`src/rtl/pair_reduce_engine.sv`:
```
// Loads DEPTH_A samples into A, reduces adjacent pairs into B under Mode, then halts.
// Optional: define PAIR_REDUCE_SAT_EN to make the mode-0 add saturate instead of wrap.
module pair_reduce_engine #(
  parameter  int DW      = 8,
  parameter  int DEPTH_A = 8,
  localparam int AW      = $clog2(DEPTH_A)
) (
  input  logic          clock,
  input  logic          Reset,
  input  logic          Init,
  input  logic [1:0]    Mode,
  input  logic [DW-1:0] DataInA,
  input  logic          InValid,
  output logic          InReady,
  input  logic [AW-2:0] RdAddrB,
  output logic [DW-1:0] RdDataB,
  output logic          Busy,
  output logic          Done
);

  typedef enum logic [1:0] {LOAD, COMP, HALT} state_t;

  state_t        state, state_nx;
  logic [DW-1:0] mem_a [DEPTH_A];
  logic [DW-1:0] mem_b [DEPTH_A/2];
  logic [AW-1:0] addr_a;
  logic [AW-2:0] addr_b;
  logic          rd_done, a_vld, a_odd, fin;
  logic [DW-1:0] a_q, first_q, result;
  logic [DW:0]   sum;
  logic          clr, load_wr, b_wr;

  assign clr     = Reset | Init;
  assign load_wr = (state == LOAD) && InValid && !clr;
  // a_q holds the odd element while first_q holds its even partner
  assign b_wr    = (state == COMP) && a_vld && a_odd && !clr;

  assign InReady = (state == LOAD);
  assign Busy    = (state == COMP);
  assign Done    = (state == HALT);

  always_comb begin
    sum    = {1'b0, first_q} + {1'b0, a_q};
    result = '0;
    case (Mode)
      2'd0: begin
        if (first_q <= a_q) begin
`ifdef PAIR_REDUCE_SAT_EN
          result = sum[DW] ? {DW{1'b1}} : sum[DW-1:0];
`else
          result = sum[DW-1:0];
`endif
        end else begin
          result = first_q - a_q;
        end
      end
      2'd1: result = (first_q >= a_q) ? first_q - a_q : a_q - first_q;
      2'd2: result = (first_q >= a_q) ? first_q : a_q;
      2'd3: result = (first_q <= a_q) ? first_q : a_q;
      default: result = '0;
    endcase
  end

  always_comb begin
    state_nx = state;
    case (state)
      LOAD:    if (load_wr && addr_a == AW'(DEPTH_A-1)) state_nx = COMP;
      COMP:    if (fin) state_nx = HALT;
      HALT:    state_nx = HALT;
      default: state_nx = LOAD;
    endcase
  end

  always_ff @(posedge clock) begin
    if (clr) state <= LOAD;
    else     state <= state_nx;
  end

  always_ff @(posedge clock) begin
    if (clr) begin
      addr_a  <= '0;
      addr_b  <= '0;
      a_vld   <= 1'b0;
      a_odd   <= 1'b0;
      rd_done <= 1'b0;
      fin     <= 1'b0;
    end else begin
      case (state)
        LOAD: if (load_wr) addr_a <= addr_a + 1'b1;
        COMP: begin
          a_vld <= !rd_done;
          if (!rd_done) begin
            a_q    <= mem_a[addr_a];
            a_odd  <= addr_a[0];
            addr_a <= addr_a + 1'b1;
            if (addr_a == AW'(DEPTH_A-1)) rd_done <= 1'b1;
          end
          if (a_vld && !a_odd) first_q <= a_q;
          if (b_wr) begin
            addr_b <= addr_b + 1'b1;
            if (addr_b == (AW-1)'(DEPTH_A/2-1)) fin <= 1'b1;
          end
        end
        default: ;
      endcase
    end
  end

  // Memories are never cleared; only the write strobes are gated by reset/init
  always_ff @(posedge clock) begin
    if (load_wr) mem_a[addr_a] <= DataInA;
    if (b_wr)    mem_b[addr_b] <= result;
  end

  always_ff @(posedge clock) begin
    if (Reset) RdDataB <= '0;
    else       RdDataB <= mem_b[RdAddrB];
  end

endmodule
```
`config.mk`:
```
export PLATFORM = ihp-sg13g2
export DESIGN_NAME = pair_reduce_engine
export DESIGN_NICKNAME = d
export VERILOG_FILES = /design/src/rtl/pair_reduce_engine.sv
export SDC_FILE = /design/constraint.sdc
export NUM_CORES = 1
export LEC_CHECK = 0
export ABC_AREA = 1
export BUFFER_PORTS_ARGS = -buffer_cell sg13g2_buf_2
export CAP_MARGIN = 25
export CORE_MARGIN = 20
export CORE_UTILIZATION = 30
export DETAILED_ROUTE_END_ITERATION = 10
export PLACE_DENSITY = 0.51
export SYNTH_ARGS = -nofsm -noshare
export SYNTH_HDL_FRONTEND = slang
export SYNTH_SLANG_ARGS = --single-unit
```
`constraint.sdc`:
```
create_clock -name clock -period 1.8 [get_ports clock]
set_input_delay 0.45 -clock clock [delete_from_list [all_inputs] [get_ports clock]]
set_output_delay 0.45 -clock clock [all_outputs]
set_load 0.005 [all_outputs]
```
# Word-level counts from Yosys, hierarchy flattened
# Memories as Yosys holds them, arrays and structs flattened. A register that Yosys moved wholly into a read port is not among the register bits.
# Index checks and enable logic that the tools add are counted.
word_totals:
  out_inout_bits: 11
  mem_bits_rw: 96
  inputBits: 16
  reg_bits: 19
  romBits: 0
  wordCells: 68
  latch_bits: 0
  mem_count: 2
memory_table:
  columns: ["name", "words", "word_bits", "rd", "rd_ports_with_merged_regs", "wr", "line_no", "rtl"]
  rows:
  - ["mem_a", 8, 8, 1, 1, 1, "24", "logic [DW-1:0] mem_a [DEPTH_A];"]
  - ["mem_b", 4, 8, 1, 1, 1, "25", "logic [DW-1:0] mem_b [DEPTH_A/2];"]
op_classes:
  muxes: 17
  n_eq_ne: 11
  n_reduce_logical: 20
  mul: 0
  bitwise: 3
  order_cmp: 2
  shift: 0
  n_div: 0
  addsub: 5
op_table:
  columns: ["op", "n"]
  rows:
  - ["$mux W8", 4]
  - ["$pmux W8 S4", 1]
  - ["$sub A8 B8 Y8", 2]
  - ["$reduce_and A3 Y1", 4]
  - ["$add A8 B8 Y8", 1]
  - ["$eq A2 B2 Y1 const B", 4]
  - ["$ge A8 B8 Y1", 1]
  - ["$le A8 B8 Y1", 1]
  - ["$logic_and A1 B1 Y1", 7]
  - ["$mux W1", 6]
  - ["$mux W3", 2]
  - ["$ne A2 B1 Y1 const B", 3]
  - ["$pmux W2 S3", 1]
  - ["$pmux W3 S2", 1]
  - ["$reduce_and A2 Y1", 3]
  - ["$eq A2 B1 Y1 const B", 2]
  - ["$logic_not A2 Y1", 2]
  - ["$mux W2", 2]
  - ["$add A3 B1 Y3 const B", 1]
  - ["$eq A3 B3 Y1 const B", 1]
  - ["$logic_not A1 Y1", 3]
  - ["$add A2 B1 Y2 const B", 1]
  - ["$ne A2 B2 Y1 const B", 1]
  - ["$not A1 Y1", 2]
  - ["2 further kinds", 2]

# Logic depth before layout (Yosys ltp)
# Gate-level depths: netlist of run 1.
depth:
  ltp_word: 6
  ltp_mapped: 19
  depth_no_buf: 18

# Least setup slack after synthesis of run 1
# OpenSTA, ideal clock, no wires.
synth_timing:
  kind: "input to register"
  from: "input port Reset"
  to: "memory mem_b[3][1]"
  setup_slack_ps: 162
  stages: 13
  arrival_ps: 1514
  path_cell_list: "buf_2 > nor2_1 > inv_1 > nor2_1 > inv_1 > nor3_1 > inv_2 > nor2_1 > inv_1 > nor2_1 > buf_1 > nor2_1 > a21oi_1"
synth_between:
  elab_chain_len: 5
synth_lines:
  columns: ["element", "line_no", "rtl"]
  rows:
  - ["start, declared", "9", "input logic Reset,"]
  - ["$or A1 B1 Y1", "33", "assign clr = Reset | Init;"]
  - ["$logic_not A1 Y1", "36", "assign b_wr = (state == COMP) && a_vld && a_odd && !clr;"]
  - ["$logic_and A1 B1 Y1", "36", null]
  - ["$mux W1", "112", "if (b_wr) mem_b[addr_b] <= result;"]
  - ["$mux W1 (not written as such)", "112", null]
  - ["end, declared", "25", null]
# No other way between the ends.

# Final worst setup path of run 1
layout_timing:
  from: "register first_q[2]"
  to: "memory mem_b[0][6]"
layout_between:
  elab_chain_len: 3
  word_cells_on_any_way: 10
  classes_between: "3 x add/sub; 2 x order compare; 5 x mux"
layout_lines:
  columns: ["element", "line_no", "rtl"]
  rows:
  - ["start, declared", "29", "logic [DW-1:0] a_q, first_q, result;"]
  - ["start signal, assigned", "98", "if (a_vld && !a_odd) first_q <= a_q;"]
  - ["$sub A8 B8 Y8 (tied with other cells)", "57", "2'd1: result = (first_q >= a_q) ? first_q - a_q : a_q - first_q;"]
  - ["$mux W8 (on tied branches)", null, null]
  - ["$pmux W8 S4 (*)", "45", "case (Mode)"]
# Every way passes the cells marked *; elsewhere a longest branch is shown, timed or not.

==> impl_results.md, run 1 <==
* Status: complete, but fails checks
* Failing checks: max-fanout violations
* Synth top area share at 0.513
* Vias/cell at 5.40
* Max Cap Viol at 0
* Worst hold path class: flip-flop to flip-flop
* Post-synthesis sequential area ratio at 0.513
* Clock tree from TritonCTS: done
* Clock-pin slew on the worst setup and hold paths at 20 ps
* Grt ovf at 0
* CP endpoint kind: flip-flop
* Tcrit/Tclk final at 0.923
* Sequential Power Share at 0.503
* Max-slew violations at 0
* Placed insts at 1050
* I/O pin total at 27
* Top cells by count, synth: nand2_1, dfrbpq_1, o21ai_1, a21oi_1, inv_1
* Share of cells above drive strength 1 at 0.116
* Inserted Clock Buffers at 49
* Top_reg_cell synth: dfrbpq_1
* # diodes at 0
* Crit path max fanout at 8
* Top-count cell post-synth: nand2_1
* Final Cell Area at about 0.016 mm2
* Initial DRC Count at just under 200
* Max-fanout violation count at 1
* Area after DPL at between 0.01 and 0.015 mm2
* Area grow syn2layout at 24.5%
* WL final at 23900 um
* Warnings, synthesis at 1
* Minimum clock period at between 1500 and 2000 ps
* Synth area leaders: dfrbpq_1, nand2_1, o21ai_1
* Latest clock arrival within the worst-skew pair at 370 ps
* Wire per inst at 21.6 um
* Rows at 53
* Residual DRC at 0
* Crit path kind: flip-flop to flip-flop
* First-pass GRT wire length at 38200 um
* Fill count at ~2700
* Cell Chain, Critical Path: xor2_1 > nor2_2 > nand2_2 > nand2_2 > nand2_2 > nand2b_2 > nand2_2 > nand2_2 > buf_2 > o21ai_1 > a21oi_1 > nor3_1 > nand2_2 > nand2_1 > o21ai_1
* Switching pwr at 0.00132 W
* Root Buffer: buf_8
* Die height at 244 um
* Die Wd at 244 um
* Vias in the first global route at 6146
* Peak VDD IR at 25.2 mV
* Post-Synthesis Mean Instance Area at around 15 um2
* Post-synthesis cell type count at 33
* F_max at ~0.60 GHz
* Setup TNS at 0 ps
* Startpoint Class: flip-flop
* RSZ-0062 raised after global routing: yes
* Max stage delay on crit path at 240 ps
* Post-route ant nets at 0
* Initial core utilization at 0.306
* CP Data Arrival Time at 1900 ps
* Largest area contributor in the netlist: dfrbpq_1
* Least-Margin Pin Slew at roughly 360 ps
* Synth Cell Area at 0.0125 mm2
* Rel. slew slack at 0.857
* Comb pwr share at 0.041
* # port buffers at 26
* Clock power share at 0.456
* Clock Tree Buf Depth at 3
* Worst Path Required at 2040 ps
* Final Hold Viols at 0
* DP HPWL at 18200 um
* Synth Instances at 847
* Tot GR Track Use at 0.0551
* Pin count of the biggest net entering global routing at 17
* Gpl congestion at 0.474
* Final Setup Violations at 0
* Die area at ~0.06 mm2
* Clock sink total at around 130
* Vias post-DR at 5976
* # Taps at 0
* Initial antenna violation count at 0
* Nets at 1122
* Flops & latches, synth at approximately 130
* Hold Worst Slack at 283 ps
* CP max-delay cell: dfrbpq_1
* # hold bufs at CTS at 0
* Pint at around 0.0068 W
* Total Power at 0.00814 W
* CP dominant cell by count: nand2_2
* Pwr dens at roughly 520 mW/mm2
* H-tree level count at 5
* Worst Skew at 7.58 ps
* Leak at between 1500 and 2000 nW
* CORE AREA at 0.0409 mm2
* First-pass detailed-route iteration total at 4
* Non-Filler Instances at between 1000 and 1500
* Switching Fraction at 0.162
[layout by cell type, fill, tap and decap left out, types with 2 or more instances in the layout]
cell	instances
a21o_1	5
a21oi_1	80
a221oi_1	7
a22oi_1	15
and2_1	7
buf_1	73
buf_16	16
buf_2	36
buf_4	2
buf_8	37
dfrbpq_1	125
dfrbpq_2	6
inv_1	79
inv_2	6
mux2_1	3
nand2_1	174
nand2_2	11
nand2b_1	28
nand3_1	32
nand4_1	2
nor2_1	67
nor2_2	5
nor2b_1	5
nor3_1	11
nor3_2	5
o21ai_1	121
tiehi	131
xnor2_1	10
xor2_1	2
[metrics by stage]
stage,worst slack (ps),util
CTS,45.8,0.379
global placement,39.5,0.342
global route,-22.8,0.381
floorplan,162,-
detailed placement,7.78,0.342
finish,139,0.381
[routing by layer]
layer   up-vias  GRT usage  wire length [um]
Metal5        -          0                 3
Metal2     2622      0.133             12800
Metal4        2   0.000369               474
Metal3       66     0.0914             10700
Metal1     3286          -                 -
[sequential cells by signal (all words and copies together), names as in the netlist]
signal / flops
addr_a: 3
mem_b: 32
first_q: 8
fin: 1
mem_a: 64
RdDataB: 8
a_odd: 1
a_q: 8
rd_done: 1
state: 2
a_vld: 1
addr_b: 2
[repair_timing]
item | 4_1_cts | 5_1_grt
resized for setup | 0 | 16
endpoints found under the setup margin | 0 | 32
setup buffers | 0 | 5
[area by class of cell]
type / instances / area [um2] / area share
Sequential cell: 131 / 6430 / 0.413
Multi-Input combinational cell: 594 / 5210 / 0.335
Clock buffer: 49 / 1500 / 0.0966
Timing Repair Buffer: 115 / 980 / 0.0629
Tie cell: 131 / 951 / 0.0610
Inverter: 84 / 486 / 0.0312
Clock inverter: 3 / 16.3 / 0.00105
[worst paths after layout]
path	slack, ps	from	cells past startpoint	end
setup / recovery	140	first_q[2]	15	mem_b[0][6]
hold / removal	280	mem_a[4][3]	2	mem_a[4][3]
setup reg to reg	140	first_q[2]	15	mem_b[0][6]
hold reg to reg	280	mem_a[4][3]	2	mem_a[4][3]
[power by group through the flow]
stage               clock (W)  combinational (W)  sequential, W
floorplan                   0           0.000237        0.00410
detailed placement          0           0.000333        0.00412
finish                0.00371           0.000337        0.00409
global placement            0           0.000333        0.00412
global route          0.00393           0.000388        0.00410
CTS                   0.00377           0.000335        0.00409
[worst max-delay path, delay by kind of cell, from the launching register on]
family / cells / cell delay (ps)
AOI/OAI and AO/OA: 3 / 210
buffers and inverters: 1 / 140
and+or+nand+nor: 10 / 740
DFF: 1 / 240
xor gates and xnor gates: 1 / 190
[logic make-up after synthesis]
kind of cell | after synthesis | synth area share
buffers and inverters | 121 | 0.0715
AND/OR/NAND/NOR | 351 | 0.225
flip-flops | 131 | 0.513
other | 1 | 0.000580
XOR/XNOR | 12 | 0.0139
AO/OA/AOI/OAI | 228 | 0.172
multiplexers | 3 | 0.00435
No activity file was read; power rests on OpenSTA's default activity.
==> run 2, diff against run 1 <==
Settings changed: SKIP_CTS_REPAIR_TIMING from default to 1.
Clock period 1.8 ns to 2.15 ns, I/O delays scaled along.
==> run 2 against run 1 <==
Net effect:
- the flow still finishes with violations (max-fanout violations)
- largest cell class unchanged
- cell count decreased by 3.2%
- clock power is 16% lower
- clock skew decreased by 0.60 ps
- combinational power down 19%
- routed wire length is 0.39% higher
- hold slack improved by 1.4 ps
- sequential power fell by 16%
- clock-buffer cell count unchanged
==> impl_results.md, run 2 (same netlist as run 1, synthesis figures left out) <==
* Status: complete, but fails checks
* Failing checks: max-fanout violations
* Worst setup path startpoint: a_q[2]
* Initial core utilization at 0.306
* Max Cap Viol at 0
* CP Data Arrival Time at 2200 ps
* Inserted Clock Buffers at 49
* Leak at 1670 nW
* Pin count of the biggest net entering global routing at 17
* R2R depth at 17
* Worst hold path class: flip-flop to flip-flop
* Die area at 0.0597 mm2
* I/O pin total at 27
* Max-fanout violation count at 1
* Clock-pin slew on the worst setup and hold paths at 30 ps
* First-pass GRT wire length at between 30000 and 40000 um
* Gpl congestion at 0.463
* Clock Tree Buf Depth at 3
* CP endpoint kind: flip-flop
* Vias/cell at 5.54
* F_max at 0.510 GHz
* Metal2 GRT Util at 0.138
* Crit path max fanout at 8
* CP max-delay cell: xor2_1
* Vias post-DR at between 5000 and 6000
* Latest clock arrival within the worst-skew pair at 370 ps
* Share of cells above drive strength 1 at 0.103
* GRT busiest layer: Metal2
* Fill count at between 2000 and 3000
* Max-slew violations at 0
* Peak VDD IR at 10.5 mV
* Area grow syn2layout at 21.7%
* DP HPWL at 18300 um
* Rel. slew slack at 0.845
* Commonest non-fill, non-tap cell in the layout: nand2_1
* Total Power at 0.00682 W
* Rows at between 50 and 60
* RR Endpoint: mem_b[1][6]
* # diodes at 0
* Top flop regs: mem_a (64), mem_b (32)
* Nets at 1087
* CORE AREA at 0.0409 mm2
* First-pass detailed-route iteration total at 5
* RR Startpoint: a_q[2]
* Die height at 244 um
* Final Setup Violations at 0
* Initial antenna violation count at 0
* Biggest register: mem_a
* Max stage delay on crit path at 290 ps
* End point of the critical path: mem_b[1][6]
* Crit path kind: flip-flop to flip-flop
* Worst Path Required at 2390 ps
* Max reg flops at 64
* Clock tree from TritonCTS: done
* H-tree level count at 5
* # port buffers at 26
* Tot GR Track Use at 0.0555
* # Taps at 0
* Grt ovf at 0
* Startpoint Class: flip-flop
* Setup TNS at 0 ps
* Initial DRC Count at 190
* Cell Chain, Critical Path: xor2_1 > nor2_2 > nand2_2 > nand2_2 > nand2_2 > nand2b_2 > nand2_2 > nand2_2 > nand2_2 > buf_2 > inv_8 > nand2_1 > a21oi_1 > nor3_1 > nand2_2 > nand2_1 > o21ai_1
* Tcrit/Tclk final at 0.912
* Post-route ant nets at 0
* RSZ-0062 raised after global routing: yes
* Clock sink total at approximately 130
* Most frequent cells in the layout: nand2_1, dfrbpq_1, tiehi
* WL final at about 24000 um
* Pwr dens at ~450 mW/mm2
* Minimum clock period at just under 2000 ps
* Reg2reg setup slack at 190 ps
* Final Hold Viols at 0
* Die Wd at 244 um
* Least-Margin Pin Slew at a little under 400 ps
* Worst Skew at 6.99 ps
* Vias in the first global route at roughly 6100
* Residual DRC at 0
* Wire per inst at about 22 um
* GR Util Metal3 at 0.0892
* Root Buffer: buf_8
* Metal4 Use GR at 0
* CP dominant cell by count: nand2_2
run 2: cell type report:
class	instances	area, um2	area share
Sequential cell	131	6420	0.421
Multi-Input combinational cell	594	5200	0.341
Clock buffer	49	1500	0.0987
Tie cell	131	951	0.0624
Timing Repair Buffer	80	664	0.0436
Inverter	84	484	0.0318
Clock inverter	3	16.3	0.00107
run 2: power by group:
part           internal, W  switching [W]  total, W
logic             0.000102       0.000172  0.000274
clock network      0.00221       0.000915   0.00312
registers          0.00339      0.0000306   0.00342
run 2: metrics by stage:
step	instances	hold WS (ps)	setup WS (ps)	area, um2	utilization
floorplan	977	262	424	13500	-
global placement	1018	272	212	13700	0.335
detailed placement	1018	279	155	13700	0.335
CTS	1070	285	141	15200	0.372
global route	1072	299	-13.9	15200	0.373
finish	1072	285	189	15200	0.373
run 2: how the worst min path moves through the flow:
stage,start,endpoint,slack [ps],cells after the start
5_1_grt,mem_a[6][3],mem_a[6][3],300,2
3_5_place_dp,mem_a[1][4],mem_a[1][4],280,2
6_report,mem_a[3][7],mem_a[3][7],280,2
4_1_cts,rd_done,rd_done,290,2
2_1_floorplan,rd_done,rd_done,260,2
3_3_place_gp,rd_done,rd_done,270,2
run 2: layer usage:
layer   share of wire  wire, um  vias up
Metal1              -         -     3208
Metal3           0.44     10500       85
Metal5        0.00012         3        -
Metal4          0.024       567        2
Metal2           0.54     13000     2642
run 2: critical path, delay by kind of cell (launching register included):
family / cells / cell delay, ps
AO/OA/AOI/OAI: 2 / 140
XOR/XNOR: 1 / 290
buffers and inverters: 2 / 210
flip-flops: 1 / 230
AND/OR/NAND/NOR: 12 / 950
==> run 3, diff against run 2 <==
--- a/config.mk
+++ b/config.mk
@@ -12,5 +12,5 @@
 export CORE_UTILIZATION = 30
 export DETAILED_ROUTE_END_ITERATION = 10
-export PLACE_DENSITY = 0.51
+export PLACE_DENSITY = 0.53
 export SKIP_CTS_REPAIR_TIMING = 1
 export SYNTH_ARGS = -nofsm -noshare
==> constraint.sdc (replaced) <==
create_clock -name clock -period 1.7 [get_ports clock]
set_input_delay 0.425 -clock clock [delete_from_list [all_inputs] [get_ports clock]]
set_output_delay 0.425 -clock clock [all_outputs]
set_load 0.02 [all_outputs]
==> run 3 against run 2 <==
Net effect:
- sequential share of layout area decreased by 2.1 points
- utilization rose by 1.9 points
- largest power group unchanged
- critical path depth rose by 1
- clock skew hardly changed
- highest routed layer unchanged
- first-iteration DRC count is 25% higher
- the run ends with max-fanout violations, negative setup slack unresolved
- combinational power grew 44%
- flip-flop and latch count stayed put
- cell count rose by 7.1%
- die area did not move
- non-clock buffer count up 76
- hold slack worse by 3.7 ps
==> impl_results.md, run 3 (same netlist as run 1, synthesis figures left out) <==
* Status: complete, but fails checks
* Failing checks: max-fanout violations, negative setup slack
* RSZ-0062 raised after global routing: yes
* Residual DRC at 0
* Buf/Inv on CP at 4
* Latest clock arrival within the worst-skew pair at 370 ps
* Crit-path leading delay family: simple AND/OR/NAND/NOR gates
* # diodes at 0
* Post-route ant nets at 0
* Vias/cell at 5.28
* Clock-pin slew on the worst setup and hold paths at roughly 20 ps
* CORE AREA at between 0.04 and 0.05 mm2
* Length of routed Metal4 wiring at 280 um
* Final Util at 0.392
* Vias post-DR at ~6100
* Reg2reg setup slack at -80 ps
* Clock Tree Buf Depth at 3
* Crit path kind: flip-flop to flip-flop
* CP dominant cell by count: nand2_2
* Fill count at 2674
* H-tree level count at 5
* Clock sink total at 131
* Tot GR Track Use at 0.0563
* Metal2 WL at 13400 um
* Switching Fraction at 0.166
* Grt ovf at 0
* First-pass GRT wire length at 38700 um
* Final Hold Viols at 0
* Root Buffer: buf_8
* Biggest register: mem_a
* Worst slack at placement at -55.7 ps
* Least-Margin Pin Slew at approximately 360 ps
* Worst Skew at 6.62 ps
* Pint at around 0.0072 W
* Hold path startpoint: rd_done
* DP HPWL at about 19000 um
* First-pass detailed-route iteration total at 4
* Die Wd at 244 um
* Hold Path End: rd_done
* Area grow syn2layout at 28.1%
* Worst hold path class: flip-flop to flip-flop
* Crit path max fanout at 6
* Metal3 wire length at 10700 um
* Pwr dens at 541 mW/mm2
* Startpoint Class: flip-flop
* WL final at 24400 um
* Top flop regs: mem_a (64), mem_b (32)
* Rel. slew slack at 0.857
* F_max at between 0.5 and 0.6 GHz
* Peak VDD IR at 12.4 mV
* Max reg flops at 64
* Wire per inst at between 20 and 25 um
* Top sig layer: Metal5
* Hold path cells at 2
* Max-fanout violation count at 1
* Die area at 0.0597 mm2
* Comb pwr share at 0.045
* Setup TNS at -378 ps
* Most frequent cells in the layout: nand2_1, tiehi, dfrbpq_1
* R2R depth at 18
* Leak at 1620 nW
* Pin count of the biggest net entering global routing at 17
* Nets at 1163
* I/O pin total at 27
* Share of cells above drive strength 1 at 0.133
* Gpl congestion at 0.464
* RR Startpoint: first_q[1]
* Initial core utilization at 0.306
* # port buffers at 26
* Max Cap Viol at 0
* Commonest non-fill, non-tap cell in the layout: nand2_1
* Rows at 53
* Switching pwr at between 0.001 and 0.0015 W
* Initial DRC Count at 237
* Sequential Power Share at 0.499
* Cell Chain, Critical Path: buf_1 > inv_1 > o21ai_1 > nand2_2 > nand2_2 > nand2_2 > nand2b_2 > nand2_2 > nand2_2 > nand2_2 > buf_2 > nand2_2 > o21ai_1 > a22oi_1 > nand3_1 > buf_4 > nand2_2 > nand2_2
* Max-slew violations at 0
* RR Endpoint: mem_b[1][4]
* Vias in the first global route at between 6000 and 7000
* CP Data Arrival Time at 2030 ps
* Clock tree from TritonCTS: done
* Final Cell Area at 0.0160 mm2
* Clock power share at 0.456
* Tcrit/Tclk final at 1.05
* CP max-delay cell: dfrbpq_2
* # Taps at 0
* Initial antenna violation count at 0
* Inserted Clock Buffers at between 40 and 50
* Area after DPL at 0.0143 mm2
* Final setup margin at -81.2 ps
* Die height at 244 um
* Final Setup Violations at 8
* Minimum clock period at between 1500 and 2000 ps
* Worst Path Required at 1950 ps
* Max stage delay on crit path at between 150 and 200 ps
* CP endpoint kind: flip-flop
[run 3: cell count changes in the layout (fill, tap and decap cells not counted), sizes merged]
cell  change
buf      +76
[run 3: power by group through the flow]
stage | logic (W) | registers [W] | clock network, W
3_5_place_dp | 0.000377 | 0.00436 | 0
6_report | 0.000394 | 0.00433 | 0.00395
5_1_grt | 0.000450 | 0.00434 | 0.00416
2_1_floorplan | 0.000250 | 0.00435 | 0
4_1_cts | 0.000379 | 0.00433 | 0.00401
3_3_place_gp | 0.000374 | 0.00436 | 0
[run 3: stage by stage]
step / power [W] / cells / hold WS, ps
after floorplan: 0.00460 / 977 / 262
after global placement: 0.00473 / 1087 / 272
after detailed placement: 0.00473 / 1087 / 277
final: 0.00867 / 1148 / 281
after CTS: 0.00872 / 1139 / 267
after global routing: 0.00895 / 1148 / 292
[run 3: layout make-up]
| class | instances | area (um2) | share of cell area |
|---|---|---|---|
| clock buffers | 49 | 1500 | 0.0938 |
| clock inverters | 3 | 16.3 | 0.00102 |
| inverters | 84 | 492 | 0.0307 |
| multi-input cells | 594 | 5320 | 0.332 |
| flip-flops and latches | 131 | 6420 | 0.401 |
| tie cells | 131 | 951 | 0.0593 |
| repair buffers | 156 | 1320 | 0.0826 |
[run 3: how the worst max path moves through the flow]
stage	slack, ps	startpoint	endpoint	depth (start not counted)
3_3_place_gp	-30	first_q[1]	mem_b[1][4]	18
4_1_cts	-60	first_q[1]	mem_b[2][4]	18
5_1_grt	-210	first_q[1]	mem_b[1][4]	18
2_1_floorplan	90	Reset	mem_b[3][1]	13
6_report	-80	first_q[1]	mem_b[1][4]	18
3_5_place_dp	-60	first_q[1]	mem_b[2][4]	18
[run 3: worst min-delay path: stages (launching register included)]
cell	delay, ps
dfrbpq_1	170
a21oi_1	50
nor2_1	30
[run 3: per-layer routing]
layer	GRT usage	vias to the layer above
Metal2	0.138	2627
Metal3	0.0917	60
Metal1	-	3376
Metal4	0	4
Metal5	0	-
